--- src/rtl/fetch_sequencer.sv ---
// fetch_sequencer: CPU front end. Owns the PC, fetches each instruction word
// from ROM into the instruction register, then walks it through the
// decode / execute / write-back / jump phases as one-hot strobes that act as
// clock enables for the control unit, ALU and register file.
module fetch_sequencer #(
  parameter int PC_W    = 15,
  parameter int INSTR_W = 16,
  parameter int CNT_W   = 16
) (
  input  logic               clk,
  input  logic               rst,
  input  logic [INSTR_W-1:0] rom_data,
  input  logic               rom_valid,
  input  logic               set_pc,
  input  logic [PC_W-1:0]    jump_target,
  input  logic               halt,
  output logic [PC_W-1:0]    rom_addr,
  output logic               rom_req,
  output logic [INSTR_W-1:0] instr,
  output logic [PC_W-1:0]    pc,
  output logic               fetch_phase,
  output logic               decode_phase,
  output logic               exec_phase,
  output logic               wrbk_phase,
  output logic               jump_phase,
  output logic               halted,
  output logic [CNT_W-1:0]   retired_count
);

  typedef enum logic [2:0] {
    S_FETCH  = 3'd0,
    S_DECODE = 3'd1,
    S_EXEC   = 3'd2,
    S_WRBK   = 3'd3,
    S_JUMP   = 3'd4,
    S_HALTED = 3'd5
  } state_t;

  state_t state, state_nxt;

  // State register plus the architectural state it owns (pc, instr, counter).
  always_ff @(posedge clk) begin
    if (rst) begin
      state         <= S_FETCH;
      pc            <= '0;
      instr         <= '0;
      retired_count <= '0;
    end else begin
      state <= state_nxt;
      // instr only loads on the accepting FETCH edge, so it stays stable
      // from DECODE through the end of JUMP.
      if (state == S_FETCH && rom_valid)
        instr <= rom_data;
      // set_pc / jump_target only matter here; elsewhere they are ignored.
      if (state == S_JUMP) begin
        pc            <= set_pc ? jump_target : pc + PC_W'(1);
        retired_count <= retired_count + CNT_W'(1);
      end
    end
  end

  // Next-state logic and Moore strobe decode; strobes are squashed while rst
  // is high so downstream enables never fire during reset.
  always_comb begin
    state_nxt    = state;
    fetch_phase  = 1'b0;
    decode_phase = 1'b0;
    exec_phase   = 1'b0;
    wrbk_phase   = 1'b0;
    jump_phase   = 1'b0;
    halted       = 1'b0;
    case (state)
      S_FETCH: begin
        fetch_phase = !rst;
        if (rom_valid) state_nxt = S_DECODE;
      end
      S_DECODE: begin
        decode_phase = !rst;
        state_nxt    = S_EXEC;
      end
      S_EXEC: begin
        exec_phase = !rst;
        state_nxt  = S_WRBK;
      end
      S_WRBK: begin
        wrbk_phase = !rst;
        state_nxt  = S_JUMP;
      end
      S_JUMP: begin
        jump_phase = !rst;
        // halt only takes effect at an instruction boundary.
        state_nxt  = halt ? S_HALTED : S_FETCH;
      end
      S_HALTED: begin
        halted = !rst;
        if (!halt) state_nxt = S_FETCH;
      end
      default: state_nxt = S_FETCH;
    endcase
  end

  assign rom_addr = pc;
  assign rom_req  = fetch_phase;

endmodule

--- config.mk ---
export PLATFORM = asap7
export DESIGN_NAME = fetch_sequencer
export DESIGN_NICKNAME = d
export VERILOG_FILES = /design/src/rtl/fetch_sequencer.sv
export SDC_FILE = /design/constraint.sdc
export NUM_CORES = 1
export LEC_CHECK = 0
export BUFFER_PORTS_ARGS = -buffer_cell BUFx4_ASAP7_75t_R
export CORE_MARGIN = 1
export CORE_UTILIZATION = 56
export CORNER = WC
export DETAILED_ROUTE_END_ITERATION = 8
export PLACE_DENSITY = 0.87
export SETUP_SLACK_MARGIN = 40.0
export SYNTH_ARGS = -nofsm -noshare
export SYNTH_HDL_FRONTEND = slang
export SYNTH_SLANG_ARGS = --single-unit
--- constraint.sdc ---
# times in ps, capacitances in fF
create_clock -name clk -period 1335 [get_ports clk]
set_clock_uncertainty 10 [all_clocks]
set_input_delay 333.75 -clock clk [delete_from_list [all_inputs] [get_ports clk]]
set_output_delay 333.75 -clock clk [all_outputs]
set_load 5 [all_outputs]
# After elaboration in Yosys (flattened, before gate mapping)
# Index checks and enable logic that the tools add are counted.
[totals]
ff_bits = 50
out_inout_bits = 69
[op_classes]
add_sub_neg = 2
eq_ne = 7
n_mux = 11
n_reduce_logical = 4
[op_table]
columns = ["operator", "count"]
rows = [
  ["$pmux 3 s6", 1],
  ["$add 16x1->16 const B", 1],
  ["$add 15x1->15 const B", 1],
  ["$mux 15", 1],
  ["$mux 3", 3],
  ["$eq 3x2->1 const B", 2],
  ["$eq 3x3->1 const B", 2],
  ["$mux 1", 6],
  ["$ne 2x2->1 const B", 2],
  ["$eq 3x1->1 const B", 1],
  ["$logic_not 3->1", 1],
  ["$reduce_and 2->1", 1],
  ["$logic_and 1x1->1", 1],
  ["$logic_not 1->1", 1],
]

# Depth between registers and ports, before layout
# Gate-level depths: netlist of the first run.
[depth]
word_depth = 3
depth_mapped = 7

# Worst setup path before layout of the first run
# OpenSTA, ideal clock, no wires.
[synth_path]
path_type = "input -> output"
from = "in rst"
to = "out rom_req"
t_arrival_ps = 571.7
path_slack_ps = 419.6
stages = 5
path_buffers = 3
path_cell_list = "INVx1 -> BUFx2 -> BUFx2 -> AND3x1 -> BUFx2"
[synth_via]
elab_chain_cells = 2
[synth_lines]
columns = ["item", "line", "source"]
rows = [
  ["start, declared", "11", "input logic rst,"],
  ["$logic_not 1->1", "74", "fetch_phase = !rst;"],
  ["$mux 1", "72", "case (state)"],
  ["end, declared", "18", "output logic rom_req,"],
]
# No other way between the ends.

# Worst setup path in the final report of the first run
[layout_path]
from = "in rst"
to = "out decode_phase"
[layout_via]
elab_chain_cells = 2
[layout_lines]
columns = ["item", "line", "source"]
rows = [
  ["$logic_not 1->1", "78", "decode_phase = !rst;"],
  ["$mux 1", "72", ""],
  ["end, declared", "22", "output logic decode_phase,"],
]
# No other way between the ends.

==> results of run 1 <==
-- layer usage --
metal  global-route usage [%]  routed length [um]  vias up
M7                          0                   0        -
M6                          0                   0        0
M5                      3.488                  46        0
M4                      4.255                  98       58
M3                      18.61                 415      225
M2                      18.38                 293     1642
M1                          -                   -     1289
-- logic make-up (layout without fill, tap and decap cells) --
kind of cell,Yosys count,in the layout,synth area share [%]
compound gates,79,79,21.60
flops,50,50,34.83
simple gates,110,110,25.29
buf+inv,120,172,17.14
xor+xnor,3,3,1.149
-- path summary, 6_finish.rpt --
| path | slack [ps] | from | endpoint | cells past startpoint |
|---|---|---|---|---|
| worst max-delay path | 351 | rst | decode_phase | 4 |
| worst max register to register | 816 | state[1]$_SDFFE_PP0P_ | retired_count[15]$_SDFFE_PP0P_ | 4 |
| worst min register to register | 73 | retired_count[11]$_SDFFE_PP0P_ | retired_count[11]$_SDFFE_PP0P_ | 1 |
| worst min-delay path | 73 | retired_count[11]$_SDFFE_PP0P_ | retired_count[11]$_SDFFE_PP0P_ | 1 |
-- synth_stat cells, drive strengths merged --
cell type / instances
AND2: 9
AND3: 12
AND4: 4
AND5: 5
AO21: 11
AO22: 3
AO221: 1
AO32: 6
AOI21: 7
AOI211: 3
BUF: 61
DFFHQN: 50
INV: 59
NAND2: 19
NOR2: 14
NOR3: 5
OA21: 9
OA211: 24
OA22: 1
OAI21: 14
OR2: 7
OR3: 17
OR4: 13
OR5: 5
XNOR2: 3
-- where the power goes --
group	leakage, uW	internal [uW]	switching [uW]
clock	0.00955	4.55	12.0
combinational	0.620	8.19	8.51
sequential	0.131	37.1	1.47
-- registers in the layout, summed over array words and instances, names as in the netlist --
signal	flops
state	3
retired_count	16
instr	16
pc	15
-- layout make-up --
class,instances,area [sq um]
Multi-Input combinational cell,192,20.11
Fill cell,392,21.43
Inverter,59,2.595
Clock inverter,2,0.2187
Tap cell,62,1.808
Clock buffer,6,0.4374
Sequential cell,50,14.58
Timing Repair Buffer,105,10.69
-- per-stage QoR --
stage	area (sq um)	setup WS, ps
3_3_place_gp	49.78	358.8
6_report	50.43	351.2
2_1_floorplan	41.86	419.6
4_1_cts	50.43	355.7
3_5_place_dp	49.78	357.0
5_1_grt	50.43	342.2
==> flow_results.org, run 1 <==
** Status
- Outcome :: completed

** STA
- Setup violations remaining at the end of the flow were counted as 0.
- The final hold violation count came to 0.
- Fin Setup TNS :: 0 ps
- In the finished design, the share of the clock period the worst path needs comes to 73.69%.
- Final Hold Slack :: 72.99 ps
- The max-slew violation total from the final report is 0.
- Remaining max-slew budget at the tightest pin :: 16.13%
- Transition time of the tightest slew-check pin :: 268.4 ps
- Static timing analysis puts the maximum clock frequency at 1.016 GHz.
- Minimum clock period :: 983.8 ps
- Setup repair after global routing missed its margin :: no

** Synth
- In this run, synthesis produced a sequential element count of 50.
- For this run, the register share of the synthesized area comes to 34.83%.
- Number of distinct standard cells referenced by the synthesized netlist :: 29
- Share of Yosys cell area claimed by the top area cell type :: 34.83%
- Synthesis produced a netlist with a net count of 398.
- The biggest area contributor in the post-synthesis netlist is DFFHQNx1_ASAP7_75t_R.
- Sorting the synthesized cells by area gives the leading types as DFFHQNx1_ASAP7_75t_R (35%), BUFx2_ASAP7_75t_R (10%), OA211x2_ASAP7_75t_R (6.7%).
- Yosys warning count :: 1
- After technology mapping, the gate count stands at 362.
- Averaged over all synthesized cells, the footprint is 0.1156 sq um.
- The cell area that synthesis handed to floorplanning was 41.86 sq um.

** Worst hold path
- The tightest min-delay check is of the flop to flop type.

** Drt
- After detailed routing, the average wire length per cell comes to 1.794 um.
- Using the TritonRoute via totals, the vias-per-cell ratio works out to 6.752.
- In this run the remaining antenna-violating nets after routing total 0.
- For this run, design rule violations remaining after detail routing come to 0.
- Number of detailed-route iterations in the first pass :: 3
- The detailed router placed 3214 vias in this run.
- For this block, the routed nets add up to 854 um of wire.
- Count of routing violations after the opening detailed-route iteration :: 108

** Floorplan
- Std-Cell Core Area :: 71.86 sq um
- In this run the vertical extent of the chip is 10.65 um.
- In this run the core area contains 31 standard-cell rows.
- In this run the count of I/O pins placed on the die edge is 105.
- Starting density of the core :: 58.25%
- Die Width :: 10.65 um
- Full die area :: 113.3 sq um

** Job
- Max-Cap Viols :: 0

** Placed design
- Placed wire-length estimate :: 645 um
- Input and output buffers added on the ports amount to 104.
- The number of placed instances, taps included, is 468.
- Routability congestion estimate from global placement :: 0.5218

** Critical path
- WP buf/inv :: 3
- Max stage delay on crit path :: 119 ps
- In this run the worst path has a maximum fanout of 47.
- Slowest cell on the critical path :: INVx2_ASAP7_75t_R
- Kind of critical path :: input port to output pin
- Cell breakdown of the critical path :: BUFx4 -> INVx2 -> AND4x1 -> BUFx4
- On the critical path the largest part of the delay comes from buffers and inverters.
- The worst setup path is captured at an output pin.
- By instance count, the cell type seen most on the critical path is BUFx4_ASAP7_75t_R.
- Arrival time worst endpoint :: 640 ps
- Data required time at the worst endpoint :: 991 ps
- Startpoint class of the critical path :: input port

** Power and ir drop
- Power density over cell area :: 1439 mW/mm^2
- Worst IR Drop VDD :: 0.5639 mV
- Final total power :: 72.56 uW
- Leak :: 0.7600 uW

** Clock network
- CTS buffer count :: 5
- CTS tree :: built
- Buffer levels on the longest clock path :: 2
- Clock-pin slew on the worst setup and hold paths :: 76 ps
- Gates resized, CTS repair :: 0
- After clock tree synthesis, the flow added hold-fix buffers numbering 0.
- # H-tree levels :: 2
- Buffer type at the clock tree root :: BUFx2_ASAP7_75t_R
- For the worst-skew pair, the clock arrives at the later sink with an insertion delay of 88 ps.
- Number of buffers inserted by post-CTS setup repair :: 0
- Number of sinks on the clock net :: 50

** Global routing
- Via count of the first global-routing pass :: 3160
- Across every metal layer, demand over resource in global routing totals 9.176%.
- Remaining global-route overflow :: 0
- Entering global routing, the biggest net connects 48 pins.
- The first global-routing pass estimated 1368 um of wire.

** Cells and area
- Share of layout cells above drive strength 1 :: 40.82%
- For this run, the share of the core covered by cells in the final layout is 70.18%.
- Once layout is complete, the cells apart from fillers number 476.
- Number of inserted diodes :: 0
- The library cells used most frequently in the layout, excluding fill and tap cells, are BUFx4_ASAP7_75t_R (104), INVx1_ASAP7_75t_R (58), DFFHQNx1_ASAP7_75t_R (50), OA211x2_ASAP7_75t_R (24), NAND2x1_ASAP7_75t_R (19).
- Leaving out fill and tap cells, the most frequent cell in the layout is BUFx4_ASAP7_75t_R.
- After the last flow step, the layout net total stands at 449.
- Synth-to-layout area growth :: 20.48%
Note: power is estimated with default switching activity, not from simulation.
==> inputs of run 2 (changes only) <==
--- a/config.mk
+++ b/config.mk
@@ -7,10 +7,10 @@
 export LEC_CHECK = 0
 export BUFFER_PORTS_ARGS = -buffer_cell BUFx4_ASAP7_75t_R
 export CORE_MARGIN = 1
-export CORE_UTILIZATION = 56
+export CORE_UTILIZATION = 47
 export CORNER = WC
 export DETAILED_ROUTE_END_ITERATION = 8
-export PLACE_DENSITY = 0.87
+export PLACE_DENSITY = 0.78
 export SETUP_SLACK_MARGIN = 40.0
 export SYNTH_ARGS = -nofsm -noshare
 export SYNTH_HDL_FRONTEND = slang
==> constraint.sdc (replaced) <==
# times in ps, capacitances in fF
create_clock -name clk -period 796 [get_ports clk]
set_clock_uncertainty 10 [all_clocks]
set_input_delay 199 -clock clk [delete_from_list [all_inputs] [get_ports clk]]
set_output_delay 199 -clock clk [all_outputs]
set_load 5 [all_outputs]
==> run 2 against run 1 <==
Worst setup slack got worse by 190 ps. Clock-buffer cell count rose by 1. Sequential share of layout area fell by 0.43 points. Power rose by 75%. Final cell count rose by 1.7%. Hold slack improved by 1.4 ps. Combinational power rose by 65%. Via count rose by 0.50%. First-iteration DRC count fell by 44%. Wire length fell by 0.35%. Core utilization fell by 11 points. Largest power group unchanged. Critical path depth did not move.
==> flow_results.org, run 2 (same netlist as run 1, synthesis figures left out) <==
** Status
- The flow ran to the end, and the final reports show no timing, DRC or antenna violations.

** Critical path
- The critical path goes through INVx1 -> AND3x1 -> AND2x2 -> BUFx4.
- The slowest stage of the critical path is the DFFHQNx1_ASAP7_75t_R cell.
- Startpoint class of the critical path :: flop
- The worst setup path is captured at an output pin.
- WP buf/inv :: 2 (-1)
- Kind of critical path :: flop to output pin
- Top delay family on crit path :: flip-flops
- Max stage delay on crit path :: 134 ps (+14 ps)
- Data required time at the worst endpoint :: 587 ps (-404 ps)
- Arrival time worst endpoint :: 428 ps (-212 ps)
- The largest fanout on the critical path was 10 (-79%).

** Clock network
- The root buffer cell chosen for the clock tree is BUFx2_ASAP7_75t_R.
- CTS buffer count :: 5 (unchanged)
- Clock network latency to the later pin of the worst-skew pair :: 89 ps (about the same)
- The hold buffer count at CTS was 0 (unchanged).
- Number of buffers inserted by post-CTS setup repair :: 0 (unchanged)
- CTS tree :: built
- The number of gates resized after cts came to 0 (unchanged).
- The deepest clock path buffer count is 2 (unchanged).
- # H-tree levels :: 2 (unchanged)
- The number of clock sinks is 50 (unchanged).
- The clock transition at the registers of the reported paths was 71 ps (-5 ps).

** STA
- Minimum clock period :: 637.4 ps
- The minimum setup slack in the final design is 158.6 ps (-192.6 ps).
- The total negative slack for setup checks came to 0 ps (unchanged).
- The actual slew at the worst max-slew pin came to 267.0 ps (-1.332 ps).
- Final setup fails :: 0 (unchanged)
- The final critical path takes up 80.07% of the cycle.
- Final hold violation count :: 0 (unchanged)
- The worst slew slack as a fraction of its limit came to 16.55% (+0.42 points).
- Setup repair after global routing left no endpoint under its margin.
- The max-slew violation total from the final report was 0 (unchanged).
- Static timing analysis puts the maximum clock frequency at 1.569 GHz.

** Drt
- Wire length on M3 :: 376 um (-9.4%)
- The sum of routed wire length over all layers was 851 um (-0.35%).
- Number of detailed-route iterations in the first pass :: 3 (unchanged)
- The via count was 3230 (+0.50%).
- Count of routing violations after the opening detailed-route iteration :: 60 (-44%)
- Avg WL per Cell :: 1.758 um (-2.0%)
- The vias per cell came to 6.674 (-1.2%).
- The number of remaining DRC errors was 0 (unchanged).
- The wire length on M4 was 89 um (-9.2%).
- The number of nets with antenna violations after detailed routing is 0 (unchanged).
- Wl on M2 :: 344 um (+17%)

** Placed design
- Placed wire-length estimate :: 643 um (-0.31%)
- Pre-CTS setup slack :: 202.9 ps (-154.1 ps)
- Routability congestion estimate from global placement :: 0.5455 (+4.5%)
- The post-place instance area came to 50.10 sq um (+0.64%).
- The count of input and output buffers is 104 (unchanged).

** Cells and area
- Number of nets at the end of the flow :: 451 (+0.45%)
- The share of layout cells above drive strength 1 was 41.11% (+0.28 points).
- The area of all placed cells without fillers was 51.19 sq um (+1.5%).
- Biggest regs :: instr (16), retired_count (16), pc (15)
- The area taken by multi-input logic gates was 20.11 sq um (unchanged).
- The number of diodes added for antenna fixing was 0 (unchanged).
- Leaving out fill and tap cells, the most frequent cell in the layout is BUFx4_ASAP7_75t_R.
- Area taken by flip-flops and latches :: 14.58 sq um (unchanged)
- In the layout the commonest cells are BUFx4_ASAP7_75t_R (104), INVx1_ASAP7_75t_R (58), DFFHQNx1_ASAP7_75t_R (50), OA211x2_ASAP7_75t_R (24), NAND2x1_ASAP7_75t_R (19).
- Utilization of the core after routing :: 59.35% (-11 points)
- From synthesis to final layout, the design area changed by 22.29%.
- Count of filler cells inserted in the layout :: 479 (+22%)

** Floorplan
- Die Width :: 11.44 um (+7.4%)
- The top-level I/O count was 105 (unchanged).
- The height of the die came to 11.44 um (+7.4%).
- Floorplan row count :: 34 (+9.7%)
- The core region area was 86.26 sq um (+20%).
- Starting density of the core :: 48.53% (-9.7 points)
- Full die area :: 130.8 sq um (+15%)

** Global routing
- GRT Util Overall :: 7.852% (-1.3 points)
- The global-route wire length before repair is 1397 um (+2.1%).
- Remaining global-route overflow :: 0 (unchanged)
- The number of global-route vias before repair came to 3066 (-3.0%).
- The largest net degree at the start of global routing is 45 (-6.3%).

** Power and ir drop
- Worst IR Drop VDD :: 0.7894 mV (+40%)
- Leak :: 0.7686 uW (+1.1%)
- The power density over the cells came to 2484 mW/mm^2 (+73%).

** Worst hold path
- Min-Delay Path Class :: flop to flop

** Job
- The max-capacitance violation count came to 0 (unchanged).
run 2: changes by cell type in the layout (fill, tap and decap cells not counted), sizes merged:
cell,change
CKINVDC,+1
BUF,+3
INV,-2
run 2: worst paths after layout:
path | startpoint | endpoint | slack [ps] | cells past startpoint
worst min-delay path | retired_count[11]$_SDFFE_PP0P_ | retired_count[11]$_SDFFE_PP0P_ | 74 | 1
worst min register to register | retired_count[11]$_SDFFE_PP0P_ | retired_count[11]$_SDFFE_PP0P_ | 74 | 1
worst max register to register | state[1]$_SDFFE_PP0P_ | retired_count[15]$_SDFFE_PP0P_ | 279 | 4
worst max-delay path | state[2]$_SDFFE_PP0P_ | jump_phase | 159 | 4
run 2: area by class of cell:
class	instances	share of cell area [%]
repair buffers	107	21.16
clock inverters	1	0.6266
well taps	68	3.874
flip-flops and latches	50	28.48
multi-input cells	192	39.28
inverters	59	5.070
clock buffers	7	1.510
run 2: stage by stage:
step | hold slack (ps) | std cells | total power, uW
2_1_floorplan | 70.09 | 362 | 88.24
3_3_place_gp | 75.86 | 476 | 95.70
3_5_place_dp | 75.53 | 476 | 95.82
4_1_cts | 74.22 | 484 | 127.7
5_1_grt | 75.18 | 484 | 130.7
6_report | 74.42 | 484 | 127.2
run 2: power by group:
group	internal, uW	switching, uW	total [uW]
Clock	14.3	19.5	33.8
Combinational	13.8	14.2	28.6
Sequential	62.2	2.43	64.8
run 2: per-layer routing:
metal | track usage [%] | part of all wire (%) | vias up
M4 | 3.667 | 10 | 52
M2 | 18.28 | 40 | 1693
M1 | - | - | 1293
M7 | 0 | 0 | -
M6 | 0 | 0 | 0
M3 | 14.13 | 44 | 192
M5 | 2.550 | 4.7 | 0
run 2: worst reg2reg max path: cells and delay by family, from the launching register on:
kind,cells,stage delay (ps)
buffers and inverters,1,64
DFF,1,132
AOI/OAI and AO/OA,1,16
and+or+nand+nor,2,273
==> inputs of run 3 (changes only) <==
--- a/config.mk
+++ b/config.mk
@@ -7,10 +7,10 @@
 export LEC_CHECK = 0
 export BUFFER_PORTS_ARGS = -buffer_cell BUFx4_ASAP7_75t_R
 export CORE_MARGIN = 1
-export CORE_UTILIZATION = 47
+export CORE_UTILIZATION = 52
 export CORNER = WC
 export DETAILED_ROUTE_END_ITERATION = 8
-export PLACE_DENSITY = 0.78
+export PLACE_DENSITY = 0.82
 export SETUP_SLACK_MARGIN = 40.0
 export SYNTH_ARGS = -nofsm -noshare
 export SYNTH_HDL_FRONTEND = slang
==> constraint.sdc (replaced) <==
# times in ps, capacitances in fF
create_clock -name clk -period 640 [get_ports clk]
set_clock_uncertainty 10 [all_clocks]
set_input_delay 160 -clock clk [delete_from_list [all_inputs] [get_ports clk]]
set_output_delay 160 -clock clk [all_outputs]
set_load 5 [all_outputs]
==> run 3 against run 2 <==
Critical endpoint is now halted. Critical path type unchanged. Via count up 0.50%. Critical path depth unchanged. Sequential power up 24%. Highest routed layer unchanged.
==> flow_results.org, run 3 (same netlist as run 1, synthesis figures left out) <==
** Drt
- Via density per instance :: 6.707 (+0.50%)
- The number of remaining DRC errors came to 0 (unchanged).
- The wire length per cell is 1.804 um (+2.6%).
- Detailed Route WL :: 873 um (+2.6%)
- Total number of vias :: 3246 (+0.50%)
- The number of nets with antenna violations after detailed routing is 0 (unchanged).
- The violation count after the first detailed-route iteration is 79 (+32%).
- Number of detailed-route iterations in the first pass :: 4 (+1)

** Floorplan
- The initial standard-cell utilization of the core came to 54.38% (+5.8 points).
- The width of the chip came to 10.97 um (-4.1%).
- The top-level I/O count is 105 (unchanged).
- Floorplan row count :: 32 (-5.9%)
- The core region area came to 76.98 sq um (-11%).
- Full die area :: 120.4 sq um (-8.0%)
- Floorplan die height :: 10.97 um (-4.1%)

** Critical path
- Among cell families on the critical path, the largest total delay comes from flip-flops.
- The worst setup path is of the flop to output pin kind.
- Max stage delay on crit path :: 135 ps (about the same)
- Reg-to-reg critical path startpoint :: state[1]$_SDFFE_PP0P_
- The arrival time of the worst setup path was 411 ps (-18 ps).
- WP buf/inv :: 3 (+1)
- CP endpoint kind :: output pin
- The worst endpoint required time was 470 ps (-117 ps).
- Startpoint of the worst setup timing path :: state[1]$_SDFFE_PP0P_
- On the critical path, the stage with the largest delay is an instance of DFFHQNx1_ASAP7_75t_R.
- The largest fanout on the critical path came to 9 (-1).
- Crit path top cell by count :: INVx1_ASAP7_75t_R
- The signal on the critical path passes through INVx1 -> OR4x1 -> INVx1 -> BUFx4.
- Startpoint class of the critical path :: flop
- Register-to-register setup slack :: 128 ps (-151 ps)

** Power and ir drop
- The power density over the cells was 3070 mW/mm^2 (+24%).
- Worst IR Drop VDD :: 1.067 mV (+35%)
- Leak :: 0.7737 uW (+0.66%)

** Placed design
- The total placed cells including tap cells is 474 (-0.42%).
- The total half-perimeter wirelength after legalization and detailed placement was 658.9 um (+2.5%).
- Buffers on Ports :: 104 (unchanged)
- Routability congestion estimate from global placement :: 0.5252 (-3.7%)
- The setup slack at placement is 101.5 ps (-101.4 ps).
- The post-place instance area was 50.13 sq um (about the same).

** Cells and area
- Final Cell Area :: 51.13 sq um (-0.11%)
- Area taken by flip-flops and latches :: 14.59 sq um (+0.10%)
- The library cell used most frequently in the layout, excluding fill and tap cells, is BUFx4_ASAP7_75t_R.
- Biggest regs :: instr (16), retired_count (16), pc (15)
- The number of diodes added for antenna fixing was 0 (unchanged).
- Synth-to-layout area growth :: 22.15%
- Number of nets at the end of the flow :: 455 (+0.89%)
- The number of cells in the finished layout apart from fillers came to 484 (unchanged).
- The count of fill cells added during filler insertion was 419 (-13%).
- In the layout the commonest cells are BUFx4_ASAP7_75t_R (104), INVx1_ASAP7_75t_R (58), DFFHQNx1_ASAP7_75t_R (49), OA211x2_ASAP7_75t_R (24), NAND2x1_ASAP7_75t_R (19).
- The area taken by multi-input logic gates came to 20.11 sq um (unchanged).
- The share of layout cells above drive strength 1 came to 41.90% (+0.80 points).

** Clock network
- Buffer levels on the longest clock path :: 2 (unchanged)
- CTS buffer count :: 5 (unchanged)
- The CTS H-tree depth was 2 (unchanged).
- TritonCTS built the clock tree.
- Hold buffer count at cts :: 0 (unchanged)
- The number of clock sinks was 50 (unchanged).
- The clock transition at the registers of the reported paths was 72 ps (about the same).
- Buffer type at the clock tree root :: BUFx2_ASAP7_75t_R
- The latest clock arrival within the worst-skew pair is 87 ps (-2 ps).

** STA
- Derived from the worst setup path, the maximum achievable clock frequency is 1.722 GHz.
- Transition time of the tightest slew-check pin :: 223.9 ps (-43.11 ps)
- Setup repair after global routing left no endpoint under its margin.
- The number of setup violations in the final report is 0 (unchanged).
- The worst hold margin was 74.69 ps (+0.2734 ps).
- The total negative slack for setup checks was 0 ps (unchanged).
- Minimum setup slack in the final design :: 59.43 ps (-99.22 ps)
- The max-slew violation total from the final report is 0 (unchanged).
- Final hold violation count :: 0 (unchanged)
- Remaining max-slew budget at the tightest pin :: 30.02% (+13 points)
- Minimum clock period :: 580.6 ps
- Final cycle utilization of the critical path :: 90.71%

** Global routing
- The number of global-route vias before repair was 3170 (+3.4%).
- The global-route wire length before repair is 1427 um (+2.1%).
- The leftover overflow at the end of global routing came to 0 (unchanged).
- The global routing usage summed across all routing layers was 8.779% (+0.93 points).
- The largest net degree at the start of global routing is 33 (-27%).

** Status
- The flow ran to the end, and the final reports show no timing, DRC or antenna violations.

** Job
- Max-Cap Viols :: 0 (unchanged)

** Worst hold path
- The min-delay analysis places its worst path in the category flop to flop.
- In this run the most critical hold path is launched from retired_count[11]$_SDFFE_PP0P_.
run 3: stage by stage:
stage / utilization (%) / total power, uW
CTS: 66.21 / 157.3
global placement: 65.11 / 118.8
floorplan: - / 109.6
finish: 66.42 / 157.0
detailed placement: 65.11 / 119.1
global route: 66.42 / 161.0
run 3: final timing paths:
check / to / depth (start not counted)
min: retired_count[11]$_SDFFE_PP0P_ / 1
max: halted / 4
max reg2reg: retired_count[7]$_SDFFE_PP0P_ / 5
min reg2reg: retired_count[11]$_SDFFE_PP0P_ / 1
run 3: per-layer routing:
metal  wire length (um)  vias up  global-route usage, %
M7                    0        -                      0
M6                    0        0                      0
M5                   46        0                  3.189
M4                  110       61                  4.460
M3                  416      227                  17.00
M2                  300     1657                  18.30
M1                    -     1301                      -
run 3: repair_timing:
item	CTS	global route
setup endpoints to repair	0	1
setup buffers	0	2
resized for setup	0	1
run 3: area by class of cell:
class,count,share of cell area [%]
Clock inverter,1,0.1426
Tap cell,64,3.650
Timing Repair Buffer,111,21.76
Multi-Input combinational cell,192,39.32
Sequential cell,50,28.54
Inverter,59,5.076
Clock buffer,7,1.511
run 3: where the power goes:
part / switching, uW / internal (uW) / total, uW
logic: 17.9 / 17.2 / 35.8
clock network: 23.6 / 17.2 / 40.8
registers: 2.93 / 77.3 / 80.4
total: 44.4 / 112 / 157
